This design was run with modified .lib files in place of the original ASAP7 PDK's. Gate delays, capacitances and power were changed (see the excerpt below), so these are not the results of the original ASAP7. The PDK's .lef, .gds and wire RC files are unchanged.

===== config.mk =====
export PLATFORM = asap7
export DESIGN_NAME = mf_gate_identifier_flat
export DESIGN_NICKNAME = d
export VERILOG_FILES = /design/src/rtl/mf_gate_identifier_pkg.sv /design/src/rtl/mf_gate_identifier_if.sv /design/src/rtl/mf_gate_identifier_settle_timer.sv /design/src/rtl/mf_gate_identifier.sv /design/src/flat_wrapper.sv
export SDC_FILE = /design/constraint.sdc
export NUM_CORES = 1
export LEC_CHECK = 0
export ABC_AREA = 1
export ABC_CLOCK_PERIOD_IN_PS = 555
export BUFFER_PORTS_ARGS = -buffer_cell BUFx2_ASAP7_75t_R
export CORE_UTILIZATION = 59
export CORNER = TC
export CTS_CLUSTER_DIAMETER = 15
export DETAILED_ROUTE_END_ITERATION = 12
export PLACE_DENSITY = 0.86
export SLEW_MARGIN = 0
export SYNTH_ARGS = -nofsm -noshare
export SYNTH_HDL_FRONTEND = slang
export SYNTH_SLANG_ARGS = --single-unit
export TC_NLDM_LIB_FILES = /design/modified/asap7sc7p5t_AO_RVT_TT_nldm_211120.lib /design/modified/asap7sc7p5t_INVBUF_RVT_TT_nldm_220122.lib /design/modified/asap7sc7p5t_OA_RVT_TT_nldm_211120.lib /design/modified/asap7sc7p5t_SIMPLE_RVT_TT_nldm_211120.lib /design/modified/asap7sc7p5t_SEQ_RVT_TT_nldm_220123.lib

===== constraint.sdc =====
# times in ps, capacitances in fF
create_clock -name clk -period 555 [get_ports clk]
set_input_delay 83.25 -clock clk [delete_from_list [all_inputs] [get_ports clk]]
set_output_delay 83.25 -clock clk [all_outputs]
set_load 5 [all_outputs]

===== src/rtl/mf_gate_identifier_pkg.sv =====
// Shared encodings for the multi-function gate characteriser: decoded modes,
// expected response signatures and the FSM state encoding.
package mf_gate_pkg;

    typedef enum logic [1:0] {
        MODE_PASS_X  = 2'd0,
        MODE_INV_X   = 2'd1,
        MODE_PASS_Y  = 2'd2,
        MODE_UNKNOWN = 2'd3
    } mode_e;

    // Bit i of a signature is f observed with {x,y} = i
    localparam logic [3:0] SIG_PASS_X = 4'b1100;
    localparam logic [3:0] SIG_INV_X  = 4'b0011;
    localparam logic [3:0] SIG_PASS_Y = 4'b1010;

    typedef enum logic [2:0] {
        ST_IDLE   = 3'd0,
        ST_APPLY  = 3'd1,
        ST_SETTLE = 3'd2,
        ST_SAMPLE = 3'd3,
        ST_DECIDE = 3'd4
    } state_e;

endpackage


===== src/rtl/mf_gate_identifier_if.sv =====
// Request/result handshake plus the stimulus/response wires to the gate under test.
interface mf_gate_identifier_if;
    import mf_gate_pkg::*;

    logic       start;
    logic       f_in;
    logic       x_drv;
    logic       y_drv;
    logic       busy;
    logic       done;
    mode_e      mode;
    logic       fault;
    logic [3:0] signature;

    modport master (
        output start, f_in,
        input  x_drv, y_drv, busy, done, mode, fault, signature
    );

    modport slave (
        input  start, f_in,
        output x_drv, y_drv, busy, done, mode, fault, signature
    );

endinterface


===== src/rtl/mf_gate_identifier_settle_timer.sv =====
// Loadable down-counter with a zero flag; used to pace the settle wait per vector.
module mf_settle_timer #(
    parameter int CNT_W = 8
) (
    input  logic             clk,
    input  logic             rst_n,
    input  logic             load,
    input  logic             dec,
    input  logic [CNT_W-1:0] load_val,
    output logic             zero
);

    logic [CNT_W-1:0] cnt;

    always_ff @(posedge clk or negedge rst_n) begin
        if (!rst_n) begin
            cnt <= '0;
        end else if (load) begin
            cnt <= load_val;
        end else if (dec && (cnt != '0)) begin
            cnt <= cnt - 1'b1;
        end
    end

    assign zero = (cnt == '0);

endmodule


===== src/rtl/mf_gate_identifier.sv =====
// Drives all four (x,y) vectors onto a gate with hidden a,b, samples f after a
// settle time and decodes which function the gate performs.
module mf_gate_identifier
    import mf_gate_pkg::*;
#(
    parameter int SETTLE_CYCLES = 4,
    parameter int CNT_W         = 8
) (
    input  logic                 clk,
    input  logic                 rst_n,
    mf_gate_identifier_if.slave  bus
);

    state_e     state;
    logic [1:0] vec_idx;
    logic       tmr_load;
    logic       tmr_dec;
    logic       tmr_zero;

    function automatic mode_e decode_mode(input logic [3:0] sig);
        case (sig)
            SIG_PASS_X: decode_mode = MODE_PASS_X;
            SIG_INV_X:  decode_mode = MODE_INV_X;
            SIG_PASS_Y: decode_mode = MODE_PASS_Y;
            default:    decode_mode = MODE_UNKNOWN;
        endcase
    endfunction

    assign tmr_load = (state == ST_APPLY);
    assign tmr_dec  = (state == ST_SETTLE);

    mf_settle_timer #(
        .CNT_W (CNT_W)
    ) u_settle_timer (
        .clk      (clk),
        .rst_n    (rst_n),
        .load     (tmr_load),
        .dec      (tmr_dec),
        .load_val (CNT_W'(SETTLE_CYCLES - 1)),
        .zero     (tmr_zero)
    );

    always_ff @(posedge clk or negedge rst_n) begin
        if (!rst_n) begin
            state         <= ST_IDLE;
            vec_idx       <= 2'd0;
            bus.x_drv     <= 1'b0;
            bus.y_drv     <= 1'b0;
            bus.busy      <= 1'b0;
            bus.done      <= 1'b0;
            bus.fault     <= 1'b0;
            bus.mode      <= MODE_UNKNOWN;
            bus.signature <= 4'd0;
        end else begin
            bus.done <= 1'b0;
            case (state)
                ST_IDLE: begin
                    if (bus.start) begin
                        state         <= ST_APPLY;
                        bus.busy      <= 1'b1;
                        vec_idx       <= 2'd0;
                        bus.signature <= 4'd0;
                        bus.fault     <= 1'b0;
                    end
                end
                ST_APPLY: begin
                    {bus.x_drv, bus.y_drv} <= vec_idx;
                    state                  <= ST_SETTLE;
                end
                ST_SETTLE: begin
                    if (tmr_zero) state <= ST_SAMPLE;
                end
                ST_SAMPLE: begin
                    bus.signature[vec_idx] <= bus.f_in;
                    if (vec_idx == 2'd3) begin
                        state <= ST_DECIDE;
                    end else begin
                        vec_idx <= vec_idx + 2'd1;
                        state   <= ST_APPLY;
                    end
                end
                ST_DECIDE: begin
                    // busy drops on the same edge that raises done, so they never overlap
                    bus.mode  <= decode_mode(bus.signature);
                    bus.fault <= (decode_mode(bus.signature) == MODE_UNKNOWN);
                    bus.done  <= 1'b1;
                    bus.busy  <= 1'b0;
                    state     <= ST_IDLE;
                end
                default: state <= ST_IDLE;
            endcase
        end
    end

endmodule


===== src/flat_wrapper.sv =====
// flat-port wrapper written by rule: the top's interface ports become plain ports
module mf_gate_identifier_flat import mf_gate_pkg::*;
#(
    parameter int SETTLE_CYCLES = 4,
    parameter int CNT_W         = 8
)
  (clk, rst_n, bus_start, bus_f_in, bus_x_drv, bus_y_drv, bus_busy, bus_done, bus_mode, bus_fault, bus_signature);
  mf_gate_identifier_if bus_i ();
  input  logic clk;
  input  logic rst_n;
  input wire logic [$bits(bus_i.start)-1:0] bus_start;
  input wire logic [$bits(bus_i.f_in)-1:0] bus_f_in;
  output wire logic [$bits(bus_i.x_drv)-1:0] bus_x_drv;
  output wire logic [$bits(bus_i.y_drv)-1:0] bus_y_drv;
  output wire logic [$bits(bus_i.busy)-1:0] bus_busy;
  output wire logic [$bits(bus_i.done)-1:0] bus_done;
  output wire logic [$bits(bus_i.mode)-1:0] bus_mode;
  output wire logic [$bits(bus_i.fault)-1:0] bus_fault;
  output wire logic [$bits(bus_i.signature)-1:0] bus_signature;
  assign bus_i.start = bus_start;
  assign bus_i.f_in = bus_f_in;
  assign bus_x_drv = bus_i.x_drv;
  assign bus_y_drv = bus_i.y_drv;
  assign bus_busy = bus_i.busy;
  assign bus_done = bus_i.done;
  assign bus_mode = bus_i.mode;
  assign bus_fault = bus_i.fault;
  assign bus_signature = bus_i.signature;
  mf_gate_identifier #(.SETTLE_CYCLES(SETTLE_CYCLES), .CNT_W(CNT_W)) u_core (.clk(clk), .rst_n(rst_n), .bus(bus_i));
endmodule

===== asap7_excerpts/config.mk =====
# Excerpt of asap7/config.mk
# The design's config.mk overrides what is set with ?=.
export DONT_USE_CELLS          = *x1p*_ASAP7* *xp*_ASAP7*
export DONT_USE_CELLS          += SDF* ICG*
export PLACE_DENSITY ?= 0.60
export MIN_ROUTING_LAYER       ?= M2
export MIN_CLK_ROUTING_LAYER   ?= M4
export MAX_ROUTING_LAYER       ?= M7

===== asap7_excerpts/tech.lef =====
# Excerpt of asap7/lef/asap7_tech_1x_201209.lef
LAYER M2
  TYPE ROUTING ;
  DIRECTION HORIZONTAL ;
  WIDTH 0.018 ;
  PITCH 0.045 0.036 ;
END M2
LAYER M3
  TYPE ROUTING ;
  DIRECTION VERTICAL ;
  PITCH 0.036 ;
  WIDTH 0.018 ;
END M3
LAYER M4
  TYPE ROUTING ;
  DIRECTION HORIZONTAL ;
  PITCH 0.048 ;
  WIDTH 0.024 ;
END M4
LAYER M5
  TYPE ROUTING ;
  DIRECTION VERTICAL ;
  PITCH 0.048 ;
  WIDTH 0.024 ;
END M5
LAYER M6
  TYPE ROUTING ;
  DIRECTION HORIZONTAL ;
  PITCH 0.064 ;
  WIDTH 0.032 ;
END M6
LAYER M7
  TYPE ROUTING ;
  DIRECTION VERTICAL ;
  PITCH 0.064 ;
  WIDTH 0.032 ;
  TYPE ROUTING ;
  DIRECTION VERTICAL ;
END M7
# Excerpt of asap7/lef/asap7sc7p5t_28_R_1x_220121a.lef
SITE asap7sc7p5t
  CLASS CORE ;
  SIZE 0.054 BY 0.270 ;
END asap7sc7p5t

===== asap7_excerpts/setRC.tcl =====
# Excerpt of asap7/setRC.tcl
# kohm/um and fF/um, for estimates until the routed wires are extracted.
set_layer_rc -layer M2 -resistance 4.62311E-02 -capacitance 1.84542E-01
set_layer_rc -layer M3 -resistance 3.63251E-02 -capacitance 1.53955E-01
set_layer_rc -layer M4 -resistance 2.03083E-02 -capacitance 1.89434E-01
set_layer_rc -layer M5 -resistance 1.93005E-02 -capacitance 1.71593E-01
set_layer_rc -layer M6 -resistance 1.18619E-02 -capacitance 1.76146E-01
set_layer_rc -layer M7 -resistance 1.25311E-02 -capacitance 1.47030E-01
set_wire_rc -signal -resistance 3.23151E-02 -capacitance 1.73323E-01
set_wire_rc -clock -resistance 5.13971E-02 -capacitance 1.44549E-01

===== asap7_excerpts/modified/cells.lib =====
/* modified .lib (not the original values) */
/* An excerpt, not the whole library; the values are the modified ones that the flow read. Cells:
   for some kinds of gate, the type with the most instances after synthesis of run 1. Some cells of
   the worst setup path after synthesis of run 1 are included. Some of that path's arcs have their
   delay table, with only the index points near the path's slews and loads. Further tables are
   examples, with their first few index points only. Units and nominal conditions, the same in each
   file, are given once. Everything else is left out. */
/* /design/modified/asap7sc7p5t_AO_RVT_TT_nldm_211120.lib (modified) */
library (asap7sc7p5t_AO_RVT_TT_nldm_211120) {
  delay_model : table_lookup;
  capacitive_load_unit (1,ff);
  leakage_power_unit : "1pW";
  time_unit : "1ps";
  voltage_unit : "1V";
  nom_voltage : 0.7;
  lu_table_template (delay_template_7x7_x1) {
    variable_1 : input_net_transition;
    variable_2 : total_output_net_capacitance;
  }
  cell (AO21x1_ASAP7_75t_R) {
    area : 0.08748;
    leakage_power () {
      value : 166.226;
    }
    pin (Y) {
      direction : output;
      function : "(A1 * A2) + (B)";
      timing () {
        related_pin : "A1";
        timing_sense : positive_unate;
        timing_type : combinational;
        cell_rise (delay_template_7x7_x1) {
          index_1 ("5, 10, 20");
          index_2 ("0.72, 1.44, 2.88");
          values ( \
            "27.2622, 32.613, 42.3361", \
            "29.0737, 34.4219, 44.1361", \
            "32.4011, 37.7551, 47.489" \
          );
        }
      }
    }
    pin (A1) {
      direction : input;
      capacitance : 0.783995;
    }
    pin (A2) {
      direction : input;
      capacitance : 0.803728;
    }
    pin (B) {
      direction : input;
      capacitance : 0.804739;
    }
  }
}
/* /design/modified/asap7sc7p5t_INVBUF_RVT_TT_nldm_220122.lib (modified) */
library (asap7sc7p5t_INVBUF_RVT_TT_nldm_211120) {
  lu_table_template (delay_template_7x7_x1) {
    variable_1 : input_net_transition;
    variable_2 : total_output_net_capacitance;
  }
  cell (BUFx6f_ASAP7_75t_R) {
    area : 0.1458;
    leakage_power () {
      value : 699.855;
    }
    pin (Y) {
      direction : output;
      function : "A";
      timing () {
        related_pin : "A";
        timing_sense : positive_unate;
        timing_type : combinational;
        cell_rise (delay_template_7x7_x1) {
          index_1 ("5, 10");
          index_2 ("2.88, 5.76");
          values ( \
            "23.5022, 27.3766", \
            "26.2718, 30.1382" \
          );
        }
      }
    }
    pin (A) {
      direction : input;
      capacitance : 1.3833;
    }
  }
  cell (INVx1_ASAP7_75t_R) {
    area : 0.04374;
    leakage_power () {
      value : 59.8558;
    }
    pin (Y) {
      direction : output;
      function : "!A";
    }
    pin (A) {
      direction : input;
      capacitance : 0.743914;
    }
  }
  cell (INVx5_ASAP7_75t_R) {
    area : 0.10206;
    pin (Y) {
      direction : output;
      function : "!A";
      timing () {
        related_pin : "A";
        timing_sense : negative_unate;
        timing_type : combinational;
        cell_rise (delay_template_7x7_x1) {
          index_1 ("80, 160");
          index_2 ("2.88, 5.76, 11.52");
          values ( \
            "31.6649, 42.4874, 58.7052", \
            "42.7031, 57.4823, 79.9818" \
          );
        }
      }
    }
    pin (A) {
      direction : input;
      capacitance : 3.48899;
    }
  }
}
/* /design/modified/asap7sc7p5t_OA_RVT_TT_nldm_211120.lib (modified) */
library (asap7sc7p5t_OA_RVT_TT_nldm_211120) {
  lu_table_template (delay_template_7x7_x1) {
    variable_1 : input_net_transition;
    variable_2 : total_output_net_capacitance;
  }
  cell (OAI21x1_ASAP7_75t_R) {
    area : 0.11664;
    leakage_power () {
      value : 260.558;
    }
    pin (Y) {
      direction : output;
      function : "(!A1 * !A2) + (!B)";
      timing () {
        related_pin : "A2";
        timing_sense : negative_unate;
        timing_type : combinational;
        cell_fall (delay_template_7x7_x1) {
          index_1 ("40, 80, 160");
          index_2 ("0.72, 1.44");
          values ( \
            "26.1555, 31.5008", \
            "33.2992, 40.4526", \
            "42.1645, 51.7104" \
          );
        }
      }
    }
    pin (A1) {
      direction : input;
      capacitance : 1.07903;
    }
    pin (A2) {
      direction : input;
      capacitance : 0.923922;
    }
    pin (B) {
      direction : input;
      capacitance : 1.21317;
    }
  }
}
/* /design/modified/asap7sc7p5t_SIMPLE_RVT_TT_nldm_211120.lib (modified) */
library (asap7sc7p5t_SIMPLE_RVT_TT_nldm_211120) {
  lu_table_template (delay_template_7x7_x1) {
    variable_1 : input_net_transition;
    variable_2 : total_output_net_capacitance;
  }
  power_lut_template (power_template_7x7_x1) {
    variable_1 : input_transition_time;
    variable_2 : total_output_net_capacitance;
  }
  cell (AND3x1_ASAP7_75t_R) {
    area : 0.08748;
    leakage_power () {
      value : 101.768;
    }
    pin (Y) {
      direction : output;
      function : "(A * B * C)";
      timing () {
        related_pin : "A";
        timing_sense : positive_unate;
        timing_type : combinational;
        cell_rise (delay_template_7x7_x1) {
          index_1 ("5, 10");
          index_2 ("0.72, 1.44");
          values ( \
            "39.6448, 46.4909", \
            "41.9902, 48.9219" \
          );
        }
      }
    }
    pin (A) {
      direction : input;
      capacitance : 0.831555;
    }
    pin (B) {
      direction : input;
      capacitance : 0.779751;
    }
    pin (C) {
      direction : input;
      capacitance : 0.778729;
    }
  }
  cell (NAND2x1_ASAP7_75t_R) {
    area : 0.08748;
    leakage_power () {
      value : 128.642;
    }
    pin (Y) {
      direction : output;
      function : "(!A) + (!B)";
      internal_power () {
        related_pin : "B";
        rise_power (power_template_7x7_x1) {
          index_1 ("5, 10, 20");
          index_2 ("0.72, 1.44, 2.88");
          values ( \
            "0.12991, 0.135077, 0.139263", \
            "0.124799, 0.128848, 0.133531", \
            "0.119743, 0.122824, 0.12749" \
          );
        }
      }
    }
    pin (A) {
      direction : input;
      capacitance : 1.34665;
    }
    pin (B) {
      direction : input;
      capacitance : 1.34685;
    }
  }
  cell (NAND2x2_ASAP7_75t_R) {
    area : 0.1458;
    pin (Y) {
      direction : output;
      function : "(!A) + (!B)";
      timing () {
        related_pin : "B";
        timing_sense : negative_unate;
        timing_type : combinational;
        cell_rise (delay_template_7x7_x1) {
          index_1 ("80, 160");
          index_2 ("2.88, 5.76, 11.52, 23.04");
          values ( \
            "44.8018, 59.3188, 81.2041, 115.821", \
            "61.6894, 81.5297, 112.266, 157.399" \
          );
        }
      }
    }
    pin (A) {
      direction : input;
      capacitance : 2.61399;
    }
    pin (B) {
      direction : input;
      capacitance : 2.77375;
    }
  }
  cell (NOR2x1_ASAP7_75t_R) {
    area : 0.08748;
    leakage_power () {
      value : 100.117;
    }
    pin (Y) {
      direction : output;
      function : "(!A * !B)";
      internal_power () {
        related_pin : "B";
        rise_power (power_template_7x7_x1) {
          index_1 ("5, 10");
          index_2 ("0.72, 1.44, 2.88");
          values ( \
            "0.187026, 0.190692, 0.193326", \
            "0.181097, 0.186737, 0.188302" \
          );
        }
      }
    }
    pin (A) {
      direction : input;
      capacitance : 1.07146;
    }
    pin (B) {
      direction : input;
      capacitance : 1.08838;
    }
  }
  cell (NOR2x2_ASAP7_75t_R) {
    area : 0.1458;
    pin (Y) {
      direction : output;
      function : "(!A * !B)";
      timing () {
        related_pin : "B";
        timing_sense : negative_unate;
        timing_type : combinational;
        cell_rise (delay_template_7x7_x1) {
          index_1 ("20, 40");
          index_2 ("2.88, 5.76");
          values ( \
            "24.3352, 33.1173", \
            "31.1535, 42.4825" \
          );
        }
      }
    }
    pin (A) {
      direction : input;
      capacitance : 2.06595;
    }
    pin (B) {
      direction : input;
      capacitance : 2.19439;
    }
  }
  cell (OR4x2_ASAP7_75t_R) {
    area : 0.11664;
    leakage_power () {
      value : 238.362;
    }
    pin (Y) {
      direction : output;
      function : "(A) + (B) + (C) + (D)";
      timing () {
        related_pin : "A";
        timing_sense : positive_unate;
        timing_type : combinational;
        cell_rise (delay_template_7x7_x1) {
          index_1 ("5, 10");
          index_2 ("1.44, 2.88, 5.76");
          values ( \
            "21.8274, 26.4257, 34.8012", \
            "24.3128, 28.8263, 37.2368" \
          );
        }
      }
    }
    pin (A) {
      direction : input;
      capacitance : 0.695275;
    }
    pin (B) {
      direction : input;
      capacitance : 0.645345;
    }
    pin (C) {
      direction : input;
      capacitance : 0.641539;
    }
    pin (D) {
      direction : input;
      capacitance : 0.661913;
    }
  }
  cell (TIEHIx1_ASAP7_75t_R) {
    area : 0.04374;
    leakage_power () {
      value : 0.762845;
    }
    pin (H) {
      direction : output;
      function : "1";
    }
  }
  cell (XOR2x2_ASAP7_75t_R) {
    area : 0.16038;
    leakage_power () {
      value : 363.728;
    }
    pin (Y) {
      direction : output;
      function : "(A * !B) + (!A * B)";
      timing () {
        related_pin : "A";
        timing_sense : positive_unate;
        timing_type : combinational;
        when : "!B";
        cell_rise (delay_template_7x7_x1) {
          index_1 ("5, 10, 20");
          index_2 ("1.44, 2.88");
          values ( \
            "25.533, 29.8633", \
            "26.8701, 31.1975", \
            "29.3494, 33.6566" \
          );
        }
      }
    }
    pin (A) {
      direction : input;
      capacitance : 1.08659;
    }
    pin (B) {
      direction : input;
      capacitance : 1.147;
    }
  }
}
/* /design/modified/asap7sc7p5t_SEQ_RVT_TT_nldm_220123.lib (modified) */
library (asap7sc7p5t_SEQ_RVT_TT_nldm_220123) {
  lu_table_template (delay_template_7x7) {
    variable_1 : input_net_transition;
    variable_2 : total_output_net_capacitance;
  }
  power_lut_template (passive_power_template_7x1) {
    variable_1 : input_transition_time;
  }
  cell (DFFASRHQNx1_ASAP7_75t_R) {
    area : 0.37908;
    leakage_power () {
      value : 239.501;
    }
    pin (QN) {
      direction : output;
      function : "IQN";
      timing () {
        related_pin : "CLK";
        timing_sense : non_unate;
        timing_type : rising_edge;
        cell_fall (delay_template_7x7) {
          index_1 ("5, 10");
          index_2 ("5.76, 11.52");
          values ( \
            "129.032, 163.616", \
            "131.799, 166.39" \
          );
        }
      }
    }
    pin (CLK) {
      direction : input;
      capacitance : 0.45827;
      internal_power () {
        when : "(!D * !RESETN * !SETN * !QN)";
        rise_power (passive_power_template_7x1) {
          index_1 ("5, 10, 20");
          values ( \
            "0.259004, 0.256185, 0.251451" \
          );
        }
      }
    }
    pin (D) {
      direction : input;
      capacitance : 0.556062;
    }
    pin (RESETN) {
      direction : input;
      capacitance : 0.732392;
    }
    pin (SETN) {
      direction : input;
      capacitance : 1.06866;
    }
    ff (IQN,IQNN) {
      clear : "!SETN";
      clocked_on : "CLK";
      next_state : "!D";
      preset : "!RESETN";
    }
  }
}

Results with the modified .lib:
Word-level counts from Yosys, hierarchy flattened

Cells that the tools add are included.

Flip-flop bits (word level): 24
Input port bits: 4

$add $sub $neg: 2
Magnitude comparators: 2
Eq/ne operators: 12
Multiplexer cells: 21
Reductions and logical operators: 12

Operator list:

| operator                                             | number |
|---|---|
| 2-to-1 mux 8 bit                                     | 2 |
| one-hot mux 3 bit (4 select lines)                   | 1 |
| 2-to-1 mux 3 bit                                     | 3 |
| equality test 4 bit (second input constant)          | 2 |
| zero test 8 bit                                      | 1 |
| one-hot mux 4 bit (2 select lines)                   | 1 |
| nonzero test 8 bit                                   | 1 |
| subtractor 8 x 1 -> 8 bit (second input constant)    | 1 |
| equality test 3 x 2 -> 1 bit (second input constant) | 2 |
| 2-to-1 mux 2 bit                                     | 3 |
| one-hot mux 2 bit (3 select lines)                   | 1 |
| AND reduction 2 bit                                  | 3 |
| nonzero test 2 bit                                   | 3 |
| bitwise mux 4 bit                                    | 1 |
| equality test 2 bit (second input constant)          | 2 |
| equality test 4 x 2 -> 1 bit (second input constant) | 1 |
| 2-to-1 mux 1 bit                                     | 4 |
| 2-to-1 mux 4 bit                                     | 1 |
| != test 2 bit (second input constant)                | 2 |
| one-hot mux 1 bit (2 select lines)                   | 2 |
| one-hot mux 2 bit (2 select lines)                   | 1 |
| equality test 3 x 1 -> 1 bit (second input constant) | 1 |
| equality test 3 bit (second input constant)          | 1 |
| zero test 3 bit                                      | 1 |
| 7 further kinds                                      | 8 |

Depth between registers and ports, before layout

Gate-level depths: netlist of run 1.

Depth after elaboration: 6
Gate-level depth with buffers: 7

Hierarchy

Synthesis of run 1 repeated with hierarchy kept, for this count alone.

Cells, all modules: 180
Area total of the unflattened synthesis: 22.920 sq um

By module, submodules not included:

| module             | times used | cells each | area each (sq um) | sequential area each (sq um) |
|---|---|---|---|---|
| mf_gate_identifier | 1          | 101        | 13.268            | 6.065 |
| mf_settle_timer    | 1          | 79         | 9.652             | 3.033 |

Least setup slack after synthesis of run 1

Ideal clock, no wire load.

Path kind: reg2reg
From: register u_core.state[2]
To: register, netlist name u_core.bus.signature[0]
Arrival: 442.6 ps
Data required time: 515.0 ps
Slack: 72.4 ps
Stages on the path, launching flop included: 8
Path through: DFFASRHQNx1 > INVx5 > NOR2x2 > NAND2x2 > INVx4 > NOR2x2 > OAI21x1 > NAND2x1

Longest elaborated chain between the ends: 3
Elaborated cells between the ends (all ways): 6
Those cells by class: 2 x eq/ne; 1 x mux; 3 x reduce/logical

Ends and longest elaborated chain:

| item                                                            | line                     | RTL |
|---|---|---|
| start: declaration                                              | mf_gate_identifier.sv:14 | `state_e state;` |
| start signal: assignment                                        | mf_gate_identifier.sv:45 | `state <= ST_IDLE;` |
| start signal: assignment                                        | mf_gate_identifier.sv:59 | `state <= ST_APPLY;` |
| start signal: assignment                                        | mf_gate_identifier.sv:68 | `state <= ST_SETTLE;` |
| equality test 3 x 2 -> 1 bit or zero test 3 bit (tied branches) | mf_gate_identifier.sv:56 | `case (state)` |
| nonzero test 2 bit (no line) or != test 2 bit (tied branches)   | -                        |  |
| AND reduction 2 bit (no line)                                   | -                        |  |

Parallel ways exist; a longest one is shown, timed or not.
A chain may end at the register's enable or synchronous reset.

Worst setup path after layout of run 1

From: register u_core.state[2]
To: register, netlist name u_core.bus.signature[0]

Longest elaborated chain between the ends: 3
Elaborated cells between the ends (all ways): 6
Those cells by class: 2 x eq/ne; 1 x mux; 3 x reduce/logical

Ends and longest elaborated chain:

| item                                                            | line |
|---|---|
| equality test 3 x 2 -> 1 bit or zero test 3 bit (tied branches) | mf_gate_identifier.sv:56 |
| nonzero test 2 bit (no line) or != test 2 bit (tied branches)   | - |
| AND reduction 2 bit (no line)                                   | - |

Parallel ways exist; a longest one is shown, timed or not.

Cells and area after synthesis of run 1, for the excerpt's cell types

Cells by type:

| cell type                     | number | area (sq um) |
|---|---|---|
| DFFASRHQNx1                   | 24     | 9.098 |
| NAND2x1                       | 22     | 1.925 |
| NOR2x1                        | 20     | 1.750 |
| INVx1                         | 20     | 0.875 |
| OAI21x1                       | 14     | 1.633 |
| AO21x1                        | 7      | 0.612 |
| XOR2x2                        | 4      | 0.642 |
| AND3x1                        | 4      | 0.350 |
| NOR2x2                        | 3      | 0.437 |
| OR4x2                         | 3      | 0.350 |
| BUFx6f                        | 2      | 0.292 |
| NAND2x2                       | 2      | 0.292 |
| INVx5                         | 2      | 0.204 |
| TIEHIx1                       | 1      | 0.044 |
| types not in the excerpt (13) | 22     | 2.960 |
| all cells                     | 150    | 21.462 |

Slew, load and delay along the worst setup path after synthesis of run 1

Ideal clock, no wire load.

Path kind: reg2reg
Launch clock arrival: 0.0 ps

Arcs:

| cell type   | timing arc | edge in and out | input slew (ps) | fanout | output load (fF) | arc delay (ps) | arrival at the output (ps) |
|---|---|---|---|---|---|---|---|
| DFFASRHQNx1 | CLK -> QN  | rise -> fall    | 0.0             | 5      | 9.63             | 149.5          | 149.5 |
| INVx5       | A -> Y     | fall -> rise    | 128.4           | 3      | 4.14             | 44.1           | 193.6 |
| NOR2x2      | B -> Y     | rise -> fall    | 53.5            | 6      | 7.86             | 51.0           | 244.6 |
| NAND2x2     | B -> Y     | fall -> rise    | 86.6            | 8      | 9.24             | 74.8           | 319.4 |
| INVx4       | A -> Y     | rise -> fall    | 88.1            | 1      | 2.19             | 26.1           | 345.5 |
| NOR2x2      | B -> Y     | fall -> rise    | 32.5            | 5      | 4.64             | 34.9           | 380.5 |
| OAI21x1     | A2 -> Y    | rise -> fall    | 51.4            | 1      | 1.35             | 33.3           | 413.7 |
| NAND2x1     | B -> Y     | fall -> rise    | 61.7            | 1      | 0.56             | 28.9           | 442.6 |

Arrival: 442.6 ps
Data required time: 515.0 ps
Slack: 72.4 ps

Results with the modified .lib:
==> metrics.md, run 1 <==
| Metric | Value |
|---|---|
| Placed wire-length estimate | `264 um` |
| Synth Cell Area | `21.5 um^2` |
| Worst-path maximum fanout | `8` |
| Fin. Hold Viols | `0` |
| I/O pin count | `15` |
| Most used DFF post-synth | `DFFASRHQNx1` |
| Wl on M2 | `120 um` |
| CTS H-tree lvls | `1` |
| CP Launch Type | `flop` |
| Max-cap violations | `0` |
| Worst hold path type | `primary input to asynchronous set/reset pin` |
| Detailed Route WL | `328 um` |
| Final Wtd Congestion | `0.501` |
| Post-synthesis register bit count | `24` |
| Syn Area/Cell | `0.143 um^2` |
| Period utilization | `92.9%` |
| Worst clock skew | `8.69 ps` |
| Total congestion overflow | `0` |
| Worst Path Arrival | `578 ps` |
| Post-layout minimum cycle time | `515 ps` |
| Post-synthesis compound-gate area fraction | `13.2%` |
| M4 wire len | `25 um` |
| Reg area | `9.10 um^2` |
| WHS | `23.2 ps` |
| Synth cell types | `27` |
| CTS Root Cell | `BUFx2` |
| P_leak | `21.5 nW` |
| XOR/XNOR share of the synthesized area | `3.74%` |
| CTS Buf Count | `3` |
| Iteration-0 DRC Markers | `9` |
| Crit path required time | `618 ps` |
| First-pass GRT wire length | `546 um` |
| Site Rows | `22` |
| DR pass1 iterations | `2` |
| Full die area | `64.5 um^2` |
| Routed WL per cell | `1.39 um` |
| CP max stage cell | `DFFASRHQNx1` |
| Relative slew slack | `48.0%` |
| Largest net degree at the start of global routing | `25` |
| Flop2flop setup slack | `40 ps` |
| Slew Limit Fails | `0` |
| Peak supply drop | `0.00309 V` |
| Post-synthesis simple-gate area fraction | `32.4%` |
| Longest Clk Path Bufs | `2` |
| Vias in the first global route | `1248` |
| RSZ-0062 raised after global routing | `no` |
| DR vias | `1319` |
| Asr flop ratio synth | `100%` |
| CTS tree | `built` |
| Sequential area share after synthesis | `42.4%` |
| Worst-Margin Slew | `166 ps` |
| GRT Total Usage | `6.55%` |
| DRT antenna net count | `0` |
| CP Cell Sequence | `INVx5 > NOR2x2 > NAND2x2 > INVx4 > NOR2x2 > OAI21x1 > NAND2x1` |
| Cells after DPL | `231` |
| Placeable Area | `35.6 um^2` |
| Drc violations | `0` |
| Final setup vio count | `0` |
| Most common cell on crit path | `NOR2x2` |
| Critical path class | `flop to flop` |
| Post-CTS Hold Buffers | `1` |
| Proportion of layout cells with a drive suffix above 1 | `23.4%` |
| Yosys warns | `1` |
| Crit. End Element | `flop` |
| Largest family of logic cells by synthesized area | `simple AND/OR/NAND/NOR gates` |
| Post CTS Setup Buffer Count | `0` |
| Clock latency on the worst-skew pair | `85 ps` |
| Total negative slack | `0 ps` |
| Sink Count | `24` |
| Register clock-pin slew on the reported worst setup and hold paths | `69 ps` |
| Mapped Cells | `150` |
| N_diodes | `0` |
| Fraction of the mapped netlist area in adder cells | `0%` |
| Layout net count | `197` |
| Status | `finished clean` |
| Area of the multi-input gates | `10.6 um^2` |
| Starting density of the core | `60.3%` |
| Cell Count, Final, Fillers Out | `236` |
| Slowest stage delay, CP | `180 ps` |
| Die Ht | `8.03 um` |
| Vias per inst | `5.59` |
| CTS resizes | `0` |
| Pwr dens | `10700 nW/um^2` |
| Filler cell count | `195` |
| Die Wd | `8.03 um` |
| PortBufs | `14` |
| Synthesis-to-finish area growth | `16.6%` |
| Max Freq | `1.94 GHz` |
| M3 WL | `172 um` |
==> cells in the final DEF, fill, tap and decap left out, drive strengths merged, types with 5 or more instances in the layout <==
master     Yosys  layout
NAND3          6       6
OR4            5       5
INV           27      28
NAND2         24      24
DFFASRHQN     24      24
NOR2          23      23
OAI21         14      14
BUF            2      20
AO21           7       7
TIEHI          1      24
==> routing by layer <==
layer / global-route usage, % / part of all wire, % / vias to the layer above
M1: - / - / 528
M2: 14.1 / 37 / 717
M3: 13.7 / 52 / 62
M4: 1.57 / 7.6 / 12
M5: 2.51 / 3.0 / 0
M6: 0 / 0 / 0
M7: 0 / 0 / -
==> stage by stage <==
stage               worst slack, ps  utilization [%]  instance area (um^2)  total power [mW]
CTS                            38.9             70.3                  25.0             0.269
global route                   23.5             70.3                  25.0             0.278
detailed placement             49.0             69.2                  24.7             0.248
finish                         39.5             70.3                  25.0             0.268
global placement               59.2             69.2                  24.7             0.243
floorplan                      72.4                -                  22.5             0.225
==> registers in the layout (all words and copies together), names as in the netlist <==
name and count:
u_core.bus.y_drv 1, u_core.bus.mode 2, u_core.bus.busy 1, u_core.bus.x_drv 1, u_core.u_settle_timer.cnt 8, u_core.bus.done 1, u_core.bus.signature 4, u_core.bus.fault 1
u_core.vec_idx 2, u_core.state 3
==> synthesized netlist by cell type (3+ instances only) <==
cell	count	area share, %
AND3x1	4	1.6
AO21x1	7	2.9
DFFASRHQNx1	24	42
INVx1	20	4.1
NAND2x1	22	9.0
NAND3x1	5	3.7
NOR2x1	20	8.2
NOR2x2	3	2.0
OAI21x1	14	7.6
OR4x2	3	1.6
XOR2x2	4	3.0
==> worst max-delay path, delay by kind of cell (launching register included) <==
kind | cells | cell delay [ps]
flops | 1 | 180
simple gates | 4 | 201
compound gates | 1 | 36
buf+inv | 2 | 75
==> where the power goes <==
| part | internal, mW | switching (mW) | leakage [nW] |
|---|---|---|---|
| Combinational | 0.0419 | 0.112 | 18.0 |
| Clock | 0.00606 | 0.0164 | 0.440 |
| Sequential | 0.0653 | 0.0264 | 3.14 |
==> worst paths after layout <==
check	end	cells past startpoint	from
worst min-delay path	u_core.u_settle_timer.cnt[4]	2	rst_n
worst min register to register	u_core.bus.mode[1]	1	u_core.bus.mode[1]
worst max register to register	u_core.bus.signature[0]	7	u_core.state[2]
worst max-delay path	u_core.bus.signature[0]	7	u_core.state[2]
min in group clk	u_core.bus.signature[3]	3	bus_f_in
max in group asynchronous	u_core.bus.mode[1]	2	rst_n
==> cell type report <==
type / count / share of cell area, %
clock buffers: 3 / 0.874
clock inverters: 1 / 0.291
inverters: 27 / 5.77
multi-input cells: 96 / 42.3
flip-flops and latches: 24 / 36.4
well taps: 44 / 5.13
tie cells: 24 / 4.20
repair buffers: 17 / 5.07
==> cell families (layout without fill, tap and decap cells) <==
family	Yosys count	in the layout
AO/OA/AOI/OAI	25	25
XOR/XNOR	5	5
buffers and inverters	29	48
flip-flops	24	24
AND/OR/NAND/NOR	66	66
other	1	24
Power figures use the tool's default switching activity.
==> run 2: changes to the inputs <==
--- a/config.mk
+++ b/config.mk
@@ -8,11 +8,12 @@
 export ABC_AREA = 1
 export ABC_CLOCK_PERIOD_IN_PS = 555
 export BUFFER_PORTS_ARGS = -buffer_cell BUFx2_ASAP7_75t_R
-export CORE_UTILIZATION = 59
+export CORE_UTILIZATION = 60
 export CORNER = TC
+export CTS_BUF_LIST = BUFx8_ASAP7_75t_R
 export CTS_CLUSTER_DIAMETER = 15
 export DETAILED_ROUTE_END_ITERATION = 12
-export PLACE_DENSITY = 0.86
+export PLACE_DENSITY = 0.87
 export SLEW_MARGIN = 0
 export SYNTH_ARGS = -nofsm -noshare
 export SYNTH_HDL_FRONTEND = slang
Results with the modified .lib:
==> metrics.md, run 2 (synthesis results as in run 1) <==
| Metric | Value |
|---|---|
| Starting density of the core | `63.7%` |
| Max Freq | `1.96 GHz` |
| I/O pin count | `15` |
| Slowest stage delay, CP | `164 ps` |
| Crit path required time | `602 ps` |
| Drc violations | `0` |
| GRT Total Usage | `6.61%` |
| Clock latency on the worst-skew pair | `76 ps` |
| Routed WL per cell | `1.39 um` |
| Fin. Hold Viols | `0` |
| CTS resizes | `0` |
| DRT antenna net count | `0` |
| Site Rows | `21` |
| Final setup vio count | `0` |
| CP Launch Type | `flop` |
| Reg2reg path depth | `7` |
| Sequential power share | `33.0%` |
| CP max stage cell | `DFFASRHQNx1` |
| Slack of the critical path | `44.2 ps` |
| CTS Root Cell | `BUFx8` |
| Status | `finished clean` |
| Max-cap violations | `0` |
| CP Cell Sequence | `INVx5 > NOR2x2 > NAND2x2 > INVx4 > NOR2x2 > OAI21x1 > NAND2x1` |
| Largest regs | `u_core.u_settle_timer.cnt: 8 flops, u_core.bus.signature: 4 flops, u_core.state: 3 flops` |
| Pwr dens | `11100 nW/um^2` |
| CTS Buf Count | `3` |
| Worst Path Arrival | `558 ps` |
| Total congestion overflow | `0` |
| Period utilization | `92.0%` |
| Net Sw Frac | `55.0%` |
| Layout net count | `196` |
| Worst clock skew | `2.82 ps` |
| Full die area | `63.7 um^2` |
| Iteration-0 DRC Markers | `17` |
| Top reg by flops | `u_core.u_settle_timer.cnt` |
| Most frequent cells in the layout | `DFFASRHQNx1 (24), TIEHIx1 (24), NAND2x1 (22)` |
| CTS tree | `built` |
| Total negative slack | `0 ps` |
| Placed wire-length estimate | `261 um` |
| RSZ-0062 raised after global routing | `no` |
| Peak supply drop | `0.00329 V` |
| Worst-path maximum fanout | `8` |
| WHS | `17.6 ps` |
| Switch Pwr | `0.154 mW` |
| Relative slew slack | `48.0%` |
| Combinational Power Share | `55.0%` |
| Detailed Route WL | `323 um` |
| Largest register FFs | `8` |
| Most common cell on crit path | `NOR2x2` |
| Synthesis-to-finish area growth | `17.1%` |
| Register clock-pin slew on the reported worst setup and hold paths | `26 ps` |
| CTS H-tree lvls | `1` |
| Post-layout minimum cycle time | `511 ps` |
| Post CTS Setup Buffer Count | `0` |
| Critical path class | `flop to flop` |
| Sink Count | `24` |
| First-pass GRT wire length | `556 um` |
| Crit. End Element | `flop` |
| Largest net degree at the start of global routing | `25` |
| Vias per inst | `5.77` |
| Worst-Margin Slew | `166 ps` |
| Proportion of layout cells with a drive suffix above 1 | `22.6%` |
| N_diodes | `0` |
| Die Wd | `7.98 um` |
| Worst hold path type | `primary input to asynchronous set/reset pin` |
| Final Power | `0.279 mW` |
| Clock share of power | `12.1%` |
| PortBufs | `14` |
| P_leak | `22.2 nW` |
| Placeable Area | `33.7 um^2` |
| Post-CTS Hold Buffers | `0` |
| DR vias | `1339` |
| DR pass1 iterations | `2` |
| Die Ht | `7.98 um` |
| Place WS | `47.2 ps` |
| Longest Clk Path Bufs | `2` |
| Final Wtd Congestion | `0.484` |
| Vias in the first global route | `1270` |
| Power Internal | `0.126 mW` |
| Slew Limit Fails | `0` |
## run 2: cell types whose count changed in the layout (fill, tap and decap cells not counted), sizes merged
cell / change
INV: -1
BUF: -1
## run 2: per-layer routing
metal | wire length [um] | vias to the layer above | GRT usage (%)
M2 | 121 | 745 | 14.7
M7 | 0 | - | 0
M1 | - | 525 | -
M4 | 24 | 10 | 1.77
M3 | 164 | 59 | 13.1
M6 | 0 | 0 | 0
M5 | 12 | 0 | 2.92
## run 2: per-stage QoR
stage	utilization, %	instance area [um^2]	cells
3_5_place_dp	73.0	24.6	229
6_report	74.6	25.1	232
2_1_floorplan	-	22.5	173
3_3_place_gp	73.0	24.6	229
4_1_cts	74.6	25.1	232
5_1_grt	74.6	25.1	232
## run 2: path summary, 6_finish.rpt
| check | from | endpoint | slack, ps |
|---|---|---|---|
| worst max-delay path | u_core.state[2] | u_core.bus.signature[0] | 44 |
| worst min-delay path | rst_n | u_core.bus.busy | 18 |
| worst max register to register | u_core.state[2] | u_core.bus.signature[0] | 44 |
| worst min register to register | u_core.bus.mode[1] | u_core.bus.mode[1] | 100 |
| max in group asynchronous | rst_n | u_core.bus.mode[0] | 434 |
| min in group clk | bus_f_in | u_core.bus.signature[3] | 51 |
## run 2: area by class of cell
cell class                      count  area, um^2
Multi-Input combinational cell     96        10.6
Sequential cell                    24        9.10
Fill cell                         177        8.56
Inverter                           27        1.44
Tap cell                           42        1.22
Timing Repair Buffer               16        1.20
Tie cell                           24        1.05
Clock buffer                        3       0.525
## run 2: power groups by stage
stage | combinational, mW | sequential [mW] | clock (mW)
6_report | 0.154 | 0.0921 | 0.0337
5_1_grt | 0.161 | 0.0935 | 0.0352
4_1_cts | 0.154 | 0.0921 | 0.0339
3_5_place_dp | 0.154 | 0.0935 | 0
3_3_place_gp | 0.151 | 0.0925 | 0
2_1_floorplan | 0.139 | 0.0869 | 0
## run 2: critical path, delay by kind of cell (launching register included)
| family | cells | cell delay (ps) |
|---|---|---|
| buffers and inverters | 2 | 76 |
| AOI/OAI and AO/OA | 1 | 35 |
| and+or+nand+nor | 4 | 203 |
| DFF | 1 | 164 |
==> run 3: changes to the inputs <==
--- a/config.mk
+++ b/config.mk
@@ -8,14 +8,16 @@
 export ABC_AREA = 1
 export ABC_CLOCK_PERIOD_IN_PS = 555
 export BUFFER_PORTS_ARGS = -buffer_cell BUFx2_ASAP7_75t_R
-export CORE_UTILIZATION = 60
+export CORE_UTILIZATION = 40
 export CORNER = TC
 export CTS_BUF_LIST = BUFx8_ASAP7_75t_R
 export CTS_CLUSTER_DIAMETER = 15
 export DETAILED_ROUTE_END_ITERATION = 12
-export PLACE_DENSITY = 0.87
+export PLACE_DENSITY = 0.64
 export SLEW_MARGIN = 0
 export SYNTH_ARGS = -nofsm -noshare
 export SYNTH_HDL_FRONTEND = slang
+export SYNTH_HIERARCHICAL = 1
+export SYNTH_MINIMUM_KEEP_SIZE = 0
 export SYNTH_SLANG_ARGS = --single-unit
 export TC_NLDM_LIB_FILES = /design/modified/asap7sc7p5t_AO_RVT_TT_nldm_211120.lib /design/modified/asap7sc7p5t_INVBUF_RVT_TT_nldm_220122.lib /design/modified/asap7sc7p5t_OA_RVT_TT_nldm_211120.lib /design/modified/asap7sc7p5t_SIMPLE_RVT_TT_nldm_211120.lib /design/modified/asap7sc7p5t_SEQ_RVT_TT_nldm_220123.lib
Results with the modified .lib:
==> metrics.md, run 3 <==
| Metric | Value |
|---|---|
| Status | `finished clean` |
| Full die area | `91.6 um^2` |
| Peak supply drop | `0.00291 V` |
| Cell Count, Final, Fillers Out | `289` |
| Most frequent cell after synthesis | `INVx1` |
| Critical path class | `flop to flop` |
| DR vias | `1509` |
| Asr flop ratio synth | `100%` |
| Mapped Cells | `180` |
| Largest net degree at the start of global routing | `25` |
| Worst-path maximum fanout | `7` |
| Drc violations | `0` |
| Synth cell types | `27` |
| Worst hold path type | `primary input to asynchronous set/reset pin` |
| P_leak | `25.6 nW` |
| Total congestion overflow | `0` |
| Bufs and invs on worst path | `3` |
| Yosys top cell by area | `DFFASRHQNx1` |
| Clock latency on the worst-skew pair | `77 ps` |
| Crit path max-delay family | `simple AND/OR/NAND/NOR gates` |
| Slowest stage delay, CP | `103 ps` |
| Synth Cell Area | `22.9 um^2` |
| RSZ-0062 raised after global routing | `no` |
| Yosys warns | `34` |
| Relative slew slack | `45.5%` |
| Proportion of layout cells with a drive suffix above 1 | `25.5%` |
| Post-synthesis register bit count | `24` |
| Crit path required time | `603 ps` |
| Routed WL per cell | `1.21 um` |
| Max Freq | `1.92 GHz` |
| CTS H-tree lvls | `1` |
| PortBufs | `14` |
| Post-layout minimum cycle time | `520 ps` |
| Sink Count | `24` |
| CTS Buf Count | `3` |
| Most used DFF post-synth | `DFFASRHQNx1` |
| Finished Core Util | `51.8%` |
| Pwr dens | `12600 nW/um^2` |
| Slew Limit Fails | `0` |
| Fin. Hold Viols | `0` |
| Crit. End Element | `flop` |
| Final Power | `0.358 mW` |
| DR pass1 iterations | `2` |
| Synthesis-to-finish area growth | `23.7%` |
| Detailed Route WL | `349 um` |
| Top reg by flops | `u_core/u_settle_timer/cnt` |
| Post-CTS Hold Buffers | `0` |
| CTS tree | `built` |
| CP Launch Type | `flop` |
| Die Ht | `9.57 um` |
| Max-cap violations | `0` |
| GRT Total Usage | `5.19%` |
| CTS Root Cell | `BUFx8` |
| Worst Path Arrival | `567 ps` |
| N_diodes | `0` |
| CP max stage cell | `DFFASRHQNx1` |
| Filler cell count | `328` |
| Period utilization | `93.6%` |
| I/O pin count | `15` |
| Most frequent cells in the layout | `INVx1 (28), NOR2x1 (28), TIEHIx1 (26)` |
| Site Rows | `27` |
| Starting density of the core | `41.9%` |
| Worst-Margin Slew | `174 ps` |
| Largest register FFs | `8` |
| Layout net count | `240` |
| Synth top area share | `39.7%` |
| Sequential area share after synthesis | `39.7%` |
| CTS resizes | `0` |
| Final setup vio count | `0` |
| Vias per inst | `5.22` |
| Register clock-pin slew on the reported worst setup and hold paths | `29 ps` |
| Placed wire-length estimate | `273 um` |
| WHS | `15.8 ps` |
| Largest cells by area after synthesis | `DFFASRHQNx1 (40%), NOR2x1 (11%), NAND2x1 (8.8%), OAI21x1 (7.6%), INVx1 (5.9%)` |
| Total negative slack | `0 ps` |
| Die Wd | `9.57 um` |
| CP Cell Sequence | `INVx1 > OR3x2 > INVx1 > INVx2 > NAND2x1 > NOR3x1 > NOR3x1` |
| Cells after DPL | `280` |
| Final Wtd Congestion | `0.548` |
| Worst clock skew | `3.38 ps` |
| Iteration-0 DRC Markers | `27` |
| Vias in the first global route | `1403` |
| Post-synth top cells | `INVx1 (31), NOR2x1 (29), DFFASRHQNx1 (24)` |
| Syn Area/Cell | `0.127 um^2` |
| DRT antenna net count | `0` |
| Placeable Area | `54.7 um^2` |
| First-pass GRT wire length | `607 um` |
| Largest regs | `u_core/u_settle_timer/cnt: 8 flops, u_core/bus.signature: 4 flops, u_core/state: 3 flops` |
| Longest Clk Path Bufs | `2` |
==> run 3: changes by cell type in the layout (fill, tap and decap cells not counted), moves of 3 or more <==
cell | previous run | this run
AOI21x1 | 2 | 5
BUFx3 | 2 | 10
INVx1 | 20 | 28
INVx2 | 2 | 7
NAND3x1 | 5 | 0
NOR2x1 | 20 | 28
OR3x1 | 1 | 5
TIELOx1 | 0 | 6
==> run 3: final timing paths <==
check                      depth (start not counted)                from  slack, ps                      endpoint
max                                                7     u_core/state[1]         35  u_core/u_settle_timer/cnt[6]
min                                                1               rst_n         16       u_core/bus.signature[1]
max reg2reg                                        7     u_core/state[1]         35  u_core/u_settle_timer/cnt[6]
min reg2reg                                        1  u_core/bus.mode[1]         99            u_core/bus.mode[1]
max in group asynchronous                          1               rst_n        428            u_core/bus.mode[1]
min in group clk                                   3            bus_f_in         48       u_core/bus.signature[3]
==> run 3: kinds of logic after synthesis <==
logic type | synth area share [%]
AO/OA/AOI/OAI | 16.0
XOR/XNOR | 1.40
buffers and inverters | 8.72
flip-flops | 39.7
other | 0.573
AND/OR/NAND/NOR | 33.6
==> run 3: where the power goes <==
part | internal (mW) | switching (mW) | total, mW
combinational | 0.0673 | 0.152 | 0.219
sequential | 0.0759 | 0.0263 | 0.102
clock | 0.0189 | 0.0179 | 0.0368
==> run 3: per-stage QoR <==
stage                     setup WS (ps)  cell area, um^2
after detailed placement          -2.72             27.3
after CTS                          11.0             28.1
final                              35.4             28.3
after floorplan                   -28.5             24.4
after global routing               11.6             28.3
after global placement             6.65             27.3
==> run 3: timing repair <==
action	CTS	global route
pin swaps	1	0
setup buffers	2	3
endpoints found under the setup margin	1	4
==> run 3: cell type report <==
cell class / count / area [um^2] / area share (%)
clock buffer: 3 / 0.525 / 1.85
clock inverter: 1 / 0.0729 / 0.257
inverter: 37 / 1.81 / 6.38
multi-input combinational: 113 / 11.8 / 41.7
sequential: 24 / 9.10 / 32.1
tap: 54 / 1.57 / 5.56
tie: 32 / 1.40 / 4.94
timing repair buffer: 25 / 2.04 / 7.20
==> run 3: per-layer routing <==
metal / wire length, um / vias to the layer above / GRT usage [%]
M7: 0 / - / 0
M6: 0 / 0 / 0
M4: 19 / 10 / 1.29
M3: 170 / 49 / 9.97
M2: 151 / 822 / 12.4
M1: - / 628 / -
M5: 7 / 0 / 1.68
